`src/rtl/tag_stream_src_if.sv`:
```
// Byte-wide source slot of the host output multiplexer: request, select and data.
// No storage or latency; the mux consumes a byte in any cycle where select and request are both high.
// Back-pressure is the mux holding select low; the source keeps its byte and request stable meanwhile.
interface tag_stream_src_if;
    logic       omux_req_o;
    logic       omux_sel_i;
    logic [7:0] omux_data_o;

    modport master (
        output omux_req_o,
        output omux_data_o,
        input  omux_sel_i
    );

    modport slave (
        input  omux_req_o,
        input  omux_data_o,
        output omux_sel_i
    );
endinterface

```
`src/rtl/tag_stream_src.sv`:
```
// Buffers tagger timestamp records in a FIFO and streams them MSB-first, one byte per consume, to a mux slot.
// Latency: record strobed at edge N is counted at N, loaded into the holding register at N+1, requested after N+1.
// No back-pressure upstream: records arriving while the FIFO is full are dropped and counted (saturating).
module tag_stream_src #(
    parameter int RECORD_BYTES = 6,
    parameter int DEPTH        = 16,
    parameter int MAX_BURST    = 8
) (
    input  logic                          clk_i,
    input  logic                          nreset_i,
    input  logic                          en_i,
    input  logic [8*RECORD_BYTES-1:0]     rec_i,
    input  logic                          rec_valid_i,
    tag_stream_src_if.master              omux,
    output logic [$clog2(DEPTH):0]        fifo_level_o,
    output logic [15:0]                   lost_count_o,
    input  logic                          lost_clr_i
);

    localparam int W  = 8 * RECORD_BYTES;
    localparam int AW = $clog2(DEPTH);
    localparam int LW = AW + 1;
    localparam int BW = (RECORD_BYTES > 1) ? $clog2(RECORD_BYTES) : 1;
    localparam int CW = $clog2(MAX_BURST + 1);

    localparam logic [LW-1:0] LEVEL_FULL = LW'(DEPTH);
    localparam logic [BW-1:0] BIDX_LAST  = BW'(RECORD_BYTES - 1);
    localparam logic [CW-1:0] BURST_LAST = CW'(MAX_BURST - 1);

    logic [W-1:0]  r_mem [DEPTH];
    logic [AW-1:0] r_wptr;
    logic [AW-1:0] r_rptr;
    logic [LW-1:0] r_level;
    logic [W-1:0]  r_hold;
    logic          r_hold_valid;
    logic [BW-1:0] r_bidx;
    logic [CW-1:0] r_burst;
    logic          r_gap;
    logic [15:0]   r_lost;

    logic          w_req;
    logic          w_consume;
    logic          w_last;
    logic          w_wr;
    logic          w_drop;
    logic          w_pop;
    logic [7:0]    w_byte;

    // Level is the registered value: a pop in this cycle never frees a slot for this cycle's write.
    assign w_wr      = rec_valid_i && en_i && (r_level != LEVEL_FULL);
    assign w_drop    = rec_valid_i && en_i && (r_level == LEVEL_FULL);
    assign w_req     = r_hold_valid && !r_gap;
    assign w_consume = w_req && omux.omux_sel_i;
    assign w_last    = w_consume && (r_bidx == BIDX_LAST);
    assign w_pop     = (r_level != '0) && (!r_hold_valid || w_last);

    always_comb begin
        w_byte = '0;
        for (int i = 0; i < RECORD_BYTES; i++) begin
            if (r_bidx == BW'(RECORD_BYTES - 1 - i)) begin
                w_byte = r_hold[i*8 +: 8];
            end
        end
    end

    assign omux.omux_req_o  = w_req;
    assign omux.omux_data_o = w_byte;
    assign fifo_level_o     = r_level;
    assign lost_count_o     = r_lost;

    always_ff @(posedge clk_i) begin
        if (w_wr) begin
            r_mem[r_wptr] <= rec_i;
        end
    end

    always_ff @(posedge clk_i or negedge nreset_i) begin
        if (!nreset_i) begin
            r_wptr       <= '0;
            r_rptr       <= '0;
            r_level      <= '0;
            r_hold       <= '0;
            r_hold_valid <= 1'b0;
            r_bidx       <= '0;
            r_burst      <= '0;
            r_gap        <= 1'b0;
            r_lost       <= '0;
        end else begin
            if (w_wr) begin
                r_wptr <= r_wptr + AW'(1);
            end
            if (w_pop) begin
                r_rptr <= r_rptr + AW'(1);
            end

            case ({w_wr, w_pop})
                2'b10:   r_level <= r_level + LW'(1);
                2'b01:   r_level <= r_level - LW'(1);
                default: r_level <= r_level;
            endcase

            if (w_pop) begin
                r_hold       <= r_mem[r_rptr];
                r_hold_valid <= 1'b1;
            end else if (w_last) begin
                r_hold_valid <= 1'b0;
            end

            if (w_pop || w_last) begin
                r_bidx <= '0;
            end else if (w_consume) begin
                r_bidx <= r_bidx + BW'(1);
            end

            // A one-cycle request drop every MAX_BURST records lets the mux re-arbitrate.
            r_gap <= w_last && (r_burst == BURST_LAST);
            if (w_last) begin
                if (!w_pop || (r_burst == BURST_LAST)) begin
                    r_burst <= '0;
                end else begin
                    r_burst <= r_burst + CW'(1);
                end
            end

            if (w_drop) begin
                if (lost_clr_i) begin
                    r_lost <= 16'd1;
                end else if (r_lost != 16'hFFFF) begin
                    r_lost <= r_lost + 16'd1;
                end
            end else if (lost_clr_i) begin
                r_lost <= '0;
            end
        end
    end

endmodule

```
`src/flat_wrapper.sv`:
```
// flat-port wrapper written by rule: the top's interface ports become plain ports
module tag_stream_src_flat 
#(
    parameter int RECORD_BYTES = 6,
    parameter int DEPTH        = 16,
    parameter int MAX_BURST    = 8
)
  (clk_i, nreset_i, en_i, rec_i, rec_valid_i, fifo_level_o, lost_count_o, lost_clr_i, omux_omux_req_o, omux_omux_data_o, omux_omux_sel_i);
  tag_stream_src_if omux_i ();
  input  logic clk_i;
  input  logic nreset_i;
  input  logic en_i;
  input  logic [8*RECORD_BYTES-1:0] rec_i;
  input  logic rec_valid_i;
  output logic [$clog2(DEPTH):0] fifo_level_o;
  output logic [15:0] lost_count_o;
  input  logic lost_clr_i;
  output wire logic [$bits(omux_i.omux_req_o)-1:0] omux_omux_req_o;
  output wire logic [$bits(omux_i.omux_data_o)-1:0] omux_omux_data_o;
  input wire logic [$bits(omux_i.omux_sel_i)-1:0] omux_omux_sel_i;
  assign omux_omux_req_o = omux_i.omux_req_o;
  assign omux_omux_data_o = omux_i.omux_data_o;
  assign omux_i.omux_sel_i = omux_omux_sel_i;
  tag_stream_src #(.RECORD_BYTES(RECORD_BYTES), .DEPTH(DEPTH), .MAX_BURST(MAX_BURST)) u_core (.clk_i(clk_i), .nreset_i(nreset_i), .en_i(en_i), .rec_i(rec_i), .rec_valid_i(rec_valid_i), .omux(omux_i), .fifo_level_o(fifo_level_o), .lost_count_o(lost_count_o), .lost_clr_i(lost_clr_i));
endmodule
```
`config.mk`:
```
export PLATFORM = ihp-sg13g2
export DESIGN_NAME = tag_stream_src_flat
export DESIGN_NICKNAME = d
export VERILOG_FILES = /design/src/rtl/tag_stream_src_if.sv /design/src/rtl/tag_stream_src.sv /design/src/flat_wrapper.sv
export SDC_FILE = /design/constraint.sdc
export NUM_CORES = 1
export LEC_CHECK = 0
export CELL_PAD_IN_SITES_DETAIL_PLACEMENT = 0
export CELL_PAD_IN_SITES_GLOBAL_PLACEMENT = 2
export CORE_MARGIN = 20
export CORE_UTILIZATION = 45
export DETAILED_ROUTE_END_ITERATION = 10
export DONT_BUFFER_PORTS = 1
export HOLD_SLACK_MARGIN = 0.1
export PLACE_DENSITY_LB_ADDON = 0.1
export SETUP_SLACK_MARGIN = 0.3
export SLEW_MARGIN = 20
export SYNTH_ARGS = -nofsm -noshare
export SYNTH_HDL_FRONTEND = slang
export SYNTH_SLANG_ARGS = --single-unit
```
`constraint.sdc`:
```
create_clock -name clk_i -period 1.3 [get_ports clk_i]
set_input_delay 0.13 -clock clk_i [delete_from_list [all_inputs] [get_ports clk_i]]
set_output_delay 0.13 -clock clk_i [all_outputs]
set_load 0.02 [all_outputs]
```
==> impl_metrics.tcl, run 1 <==
set metrics [dict create \
    synth-xor-area-share 0.00447 \
    wl_metal2_um 75900 \
    slew_violations 0 \
    dp_hpwl_um 98900 \
    ys_seq_area_frac 0.586 \
    drive_gt1_frac 0.161 \
    die_w_um 438 \
    grt-busiest-layer "Metal2" \
    cts.hold.buffers_added 52 \
    cap_violations 0 \
    cp_cell_sequence "or4_1 > o21ai_1 > buf_8 > nor3_2 > buf_2 > nand2_2 > buf_16 > buf_16 > buf_16 > mux2_1" \
    status "complete, but fails checks" \
    synthToLayoutAreaGrowth_pct 34.2 \
    final.setup.tns_ns -76.44 \
    slew_headroom 0.882 \
    synth_cells 2427 \
    antenna_found_initial 0 \
    setup_violations 812 \
    dp_slack_ns -0.316 \
    worst-path-max-fanout 8 \
    dr_wl_metal4_um 1000 \
    top_level_ports 84 \
    cts_tree "done" \
    via_count 22300 \
    grtUsagemetal4 0.0000217 \
    antenna_left 0 \
    clkTransAtPathRegs_ns 0.02 \
    worstSetupEndpointType "flip-flop" \
    finalCritPeriodShare 1.14 \
    finalHoldWorstSlack_ns -0.116 \
    grt_pass1_vias 24800 \
    min_period_ns 1.49 \
    grt_pass1_wl_um 205000 \
    placedCellCount 3288 \
    cts_sinks 854 \
    fanout_violations 1 \
    yosys_warnings 1 \
    cellPowerDensity_nw_per_um2 1080 \
    fmax_mhz 672 \
    required_ns 1.53 \
    ys_ff_latch 854 \
    wire_per_inst_um 38.4 \
    place_congestion 0.464 \
    overflow 0 \
    metal3WireLength_um 65700 \
    critPathMostFrequentCell "buf_16" \
    layout.nets 3768 \
    root_buffer "buf_16" \
    skew_ns 0.0101 \
    metal2_usage 0.221 \
    critPathArrivalTime_ns 1.72 \
    n_antenna_cell 0 \
    die_h_um 438 \
    n_tap_cell 0 \
    layout_setup_ws_ns -0.188 \
    nFillCells 6944 \
    detail_route.iter0.violations 768 \
    track_usage 0.0937 \
    critPathSlowestCell "dfrbpq_2" \
    grt_max_degree 87 \
    cp-start-kind "flip-flop" \
    drt_pass1_iterations 5 \
    leakage_uw 4.75 \
    synth.avg_cell_area_um2 29.4 \
    synth_compound_area_frac 0.00904 \
    port_buffers 0 \
    cts_buffers 124 \
    worst-slew-pin-transition_ns 0.296 \
    layoutNonFillerInstCount 3718 \
    synth_cell_types 34 \
    drc 0 \
    start_util 0.456 \
    wirelength_um 143000 \
    htree_levels 4 \
    rsz0062_at_grt "yes" \
    dieArea_um2 192000 \
    coreArea_um2 156000 \
    violations "hold timing, fanout limit, setup timing" \
    hp-class "in -> async" \
    vdd_drop_max_v 0.0278 \
    netlist_area_um2 71400 \
    crit_type "reg -> reg" \
    clk_latency_ns 0.36 \
    clockBufferDepth 3 \
    synth_simple_gate_area_share 0.0150 \
    row_count 104 \
    hold_violations 86 \
    use_metal3 0.159 \
    synth_comb_area_leader "multiplexers" \
    total_power_uw 103000 \
    routed_via_density 6.00 \
    cp_slowest_stage_delay_ns 0.19 \
    muxShareOfSynthArea 0.339 \
]
-- flip-flops by register name, indices dropped and copies added, names as in the netlist --
signal,count
u_core.r_hold,48
u_core.r_rptr,4
u_core.r_wptr,4
u_core.r_hold_valid,1
u_core.fifo_level_o,5
u_core.r_bidx,3
u_core.lost_count_o,16
u_core.r_gap,1
u_core.r_mem,768
u_core.r_burst,4
-- final cells by class --
type                       count  area, um2  share of cell area
clock inverter                 1       7.26           0.0000757
timing repair buffer         682      16000               0.167
inverter                      14       79.8            0.000833
sequential                   854      41900               0.437
multi-input combinational   1270      26500               0.276
clock buffer                 129       5850              0.0611
tie                          768       5570              0.0582
-- kinds of logic after synthesis --
group                     count (synthesis)
other                                     1
xor gates and xnor gates                 22
and+or+nand+nor                         115
DFF                                     854
AOI/OAI and AO/OA                        64
buffers and inverters                   302
muxes                                  1069
-- report_power, final --
group,internal [uW],switching (uW),total [uW]
logic,18600,9400,28000
registers,49600,3750,53400
clock network,14400,7720,22100
total,82600,20900,103000
-- placed cells by master, fill, tap and decap left out, types with 12 or more instances in the layout --
| cell type | instances |
|---|---|
| dfrbpq_1 | 845 |
| mux2_1 | 827 |
| tiehi | 768 |
| buf_16 | 350 |
| mux4_1 | 241 |
| buf_1 | 226 |
| buf_8 | 113 |
| dlygate4sd3_1 | 52 |
| buf_2 | 40 |
| buf_4 | 30 |
| o21ai_1 | 24 |
| nand2_1 | 19 |
| xnor2_1 | 16 |
| nor3_2 | 15 |
| nand2_2 | 14 |
| a21oi_2 | 12 |
| inv_1 | 12 |
| nand3_1 | 12 |
-- stage by stage --
stage	cell area [um2]	util
floorplan	78200	-
global placement	80800	0.517
detailed placement	80800	0.517
CTS	93500	0.598
global route	95800	0.613
finish	95800	0.613
-- critical path, delay by kind of cell, from the launching register on --
family,cells,cell delay [ns]
and+or+nand+nor,3,0.38
DFF,1,0.19
AOI/OAI and AO/OA,1,0.09
buffers and inverters,5,0.55
muxes,1,0.13
-- synthesized netlist by cell type --
| cell | count | area, um2 |
|---|---|---|
| nor3_2 | 6 | 98.0 |
| inv_1 | 14 | 76.2 |
| a21o_1 | 5 | 63.5 |
| buf_2 | 57 | 517 |
| nor3_1 | 13 | 118 |
| or2_1 | 1 | 9.07 |
| nand4_1 | 6 | 65.3 |
| nor2_1 | 12 | 87.1 |
| nand3b_1 | 2 | 25.4 |
| a21oi_1 | 19 | 172 |
| tiehi | 1 | 7.26 |
| nand2_1 | 33 | 240 |
| and2_1 | 4 | 36.3 |
| mux4_1 | 241 | 9180 |
| nor4_1 | 4 | 43.5 |
| dfrbpq_1 | 854 | 41800 |
| buf_8 | 49 | 1160 |
| nand2b_1 | 5 | 45.4 |
| mux2_1 | 828 | 15000 |
| xnor2_1 | 16 | 232 |
| a221oi_1 | 5 | 72.6 |
| o21ai_1 | 24 | 218 |
| nand3_1 | 12 | 109 |
| nor4_2 | 1 | 21.8 |
| xor2_1 | 6 | 87.1 |
| and4_1 | 2 | 29.0 |
| buf_1 | 161 | 1170 |
| buf_16 | 3 | 136 |
| or4_1 | 1 | 14.5 |
| and3_1 | 3 | 38.1 |
| nor2b_1 | 9 | 81.6 |
| buf_4 | 18 | 261 |
| or3_1 | 1 | 12.7 |
| a22oi_1 | 11 | 119 |
-- final timing paths --
check	start	cells past startpoint	slack, ns	to
max reg2reg	u_core.fifo_level_o[1]	10	-0.19	u_core.r_mem[2][33]
min reg2reg	u_core.r_burst[3]	1	0.27	u_core.r_gap
min	nreset_i	0	-0.12	u_core.r_burst[2]
max in group asynchronous	nreset_i	0	1.30	u_core.r_hold[24]
max	u_core.fifo_level_o[1]	10	-0.19	u_core.r_mem[2][33]
min in group clk_i	u_core.r_burst[3]	1	0.27	u_core.r_gap
-- per-layer routing --
| layer | vias to the layer above | part of all wire |
|---|---|---|
| Metal2 | 10400 | 0.53 |
| Metal3 | 136 | 0.46 |
| Metal1 | 11800 | - |
| Metal5 | - | 0.0011 |
| Metal4 | 2 | 0.0070 |
-- timing repair --
action,4_1_cts,5_1_grt
endpoints found under the setup margin,861,862
setup buffers,91,52
pin swaps,34,25
gates resized for setup,369,100
endpoints found under the hold margin,879,72
Power figures use the tool's default switching activity.
==> run 2, diff against run 1 <==
Settings changed: CORE_ASPECT_RATIO set to 0.9.
==> run 2 against run 1 <==
The run still ends with hold timing, fanout limit, setup timing unresolved. Sequential share of layout area increased by 0.87 points. Global-route usage is essentially flat. Critical path depth is the same. Critical path type unchanged. Highest routed layer unchanged.
==> impl_metrics.tcl, run 2 (synthesis gave the netlist of run 1 again) <==
set metrics [dict create \
    final_common_cell "dfrbpq_1" \
    layout.nets 3722 \
    n_tap_cell 0 \
    antenna_left 0 \
    largest_register_ffs 768 \
    wire_per_inst_um 39.4 \
    clkTransAtPathRegs_ns 0.02 \
    clockBufferDepth 3 \
    critPathSlowestCell "dfrbpq_2" \
    wirelength_um 145000 \
    placedCellCount 3256 \
    critPathMostFrequentCell "buf_16" \
    grt_pass1_wl_um 205000 \
    crit_type "reg -> reg" \
    clk_latency_ns 0.36 \
    worstSetupEndpointType "flip-flop" \
    reg2reg_setup_slack_ns -0.16 \
    fmax_mhz 685 \
    routed_via_density 6.06 \
    detail_route.iter0.violations 807 \
    root_buffer "buf_16" \
    place_congestion 0.465 \
    finalCritPeriodShare 1.12 \
    min_period_ns 1.46 \
    hp-class "in -> async" \
    dr_wl_metal4_um 647 \
    setup_violations 788 \
    final.setup.tns_ns -76.32 \
    drive_gt1_frac 0.148 \
    cp_slowest_stage_delay_ns 0.19 \
    total_power_uw 102000 \
    rsz0062_at_grt "yes" \
    cap_violations 0 \
    coreArea_um2 157000 \
    top_level_ports 84 \
    synthToLayoutAreaGrowth_pct 31.6 \
    grt_pass1_vias 24500 \
    required_ns 1.54 \
    layoutNonFillerInstCount 3673 \
    critPathArrivalTime_ns 1.70 \
    via_count 22300 \
    drt_pass1_iterations 4 \
    wl_metal2_um 74400 \
    slew_violations 0 \
    status "complete, but fails checks" \
    cts_buffers 124 \
    layout_setup_ws_ns -0.159 \
    leakage_uw 4.84 \
    skew_ns 0.00966 \
    dp_hpwl_um 99300 \
    overflow 0 \
    worst-path-max-fanout 8 \
    metal3WireLength_um 69500 \
    antenna_found_initial 4 \
    finalHoldWorstSlack_ns -0.126 \
    grt_max_degree 87 \
    regMostFlops "u_core.r_mem" \
    dieArea_um2 192000 \
    cp-start-kind "flip-flop" \
    port_buffers 0 \
    cts_sinks 854 \
    row_count 99 \
    mostFrequentLayoutCells "dfrbpq_1 (845), mux2_1 (827), tiehi (768)" \
    track_usage 0.0933 \
    start_util 0.455 \
    drc 0 \
    fanout_violations 1 \
    dp_slack_ns -0.174 \
    slew_headroom 0.865 \
    cellPowerDensity_nw_per_um2 1090 \
    cts.hold.buffers_added 52 \
    worst-slew-pin-transition_ns 0.339 \
    htree_levels 4 \
    violations "hold timing, fanout limit, setup timing" \
    nFillCells 7138 \
    die_w_um 460 \
    die_h_um 418 \
    cp_cell_sequence "or4_1 > o21ai_1 > buf_8 > nor3_2 > buf_1 > nand2_2 > buf_16 > buf_16 > buf_16 > mux2_1" \
    hold_violations 86 \
    cts_tree "done" \
    vdd_drop_max_v 0.0171 \
]
[run 2: metrics by stage]
step,util,area [um2],hold slack [ns]
floorplan,-,78200,0.227
detailed placement,0.512,80400,0.197
finish,0.598,94000,-0.126
global placement,0.512,80400,0.196
CTS,0.580,91100,-0.163
global route,0.598,94000,-0.204
[run 2: final timing paths]
kind	startpoint	cells past startpoint	endpoint
worst max-delay path	u_core.fifo_level_o[3]	10	u_core.r_mem[11][10]
worst max register to register	u_core.fifo_level_o[3]	10	u_core.r_mem[11][10]
worst min register to register	u_core.r_burst[3]	1	u_core.r_gap
min in group clk_i	u_core.r_burst[3]	1	u_core.r_gap
max in group asynchronous	nreset_i	0	u_core.r_hold[45]
worst min-delay path	nreset_i	0	u_core.fifo_level_o[4]
[run 2: power breakdown]
group	switching [uW]	internal, uW
Sequential	3790	49600
Combinational	9090	17500
Clock	7800	14400
Total	20700	81500
[run 2: repair_timing]
action | in CTS | in global routing
endpoints found under the setup margin | 860 | 864
hold endpoints to repair | 878 | 62
resized for setup | 241 | 150
pin swaps | 19 | 28
setup buffers | 65 | 61
[run 2: area by class of cell]
type,instances,area [um2],share of cell area
Antenna cell,1,5.44,0.0000579
Clock buffer,129,5850,0.0623
Clock inverter,1,7.26,0.0000772
Inverter,14,78.0,0.000830
Multi-Input combinational cell,1270,26400,0.281
Sequential cell,854,41900,0.445
Tie cell,768,5570,0.0593
Timing Repair Buffer,636,14200,0.151
[run 2: worst max-delay path: cells and delay by family, from the launching register on]
kind	cells	cell delay [ns]
buf+inv	5	0.53
compound gates	1	0.10
simple gates	3	0.38
flops	1	0.19
mux	1	0.13
[run 2: routing by layer]
layer	part of all wire	up-vias	global-route usage
Metal5	0.00019	-	0
Metal4	0.0045	4	0
Metal3	0.48	116	0.165
Metal2	0.51	10500	0.211
Metal1	-	11600	-
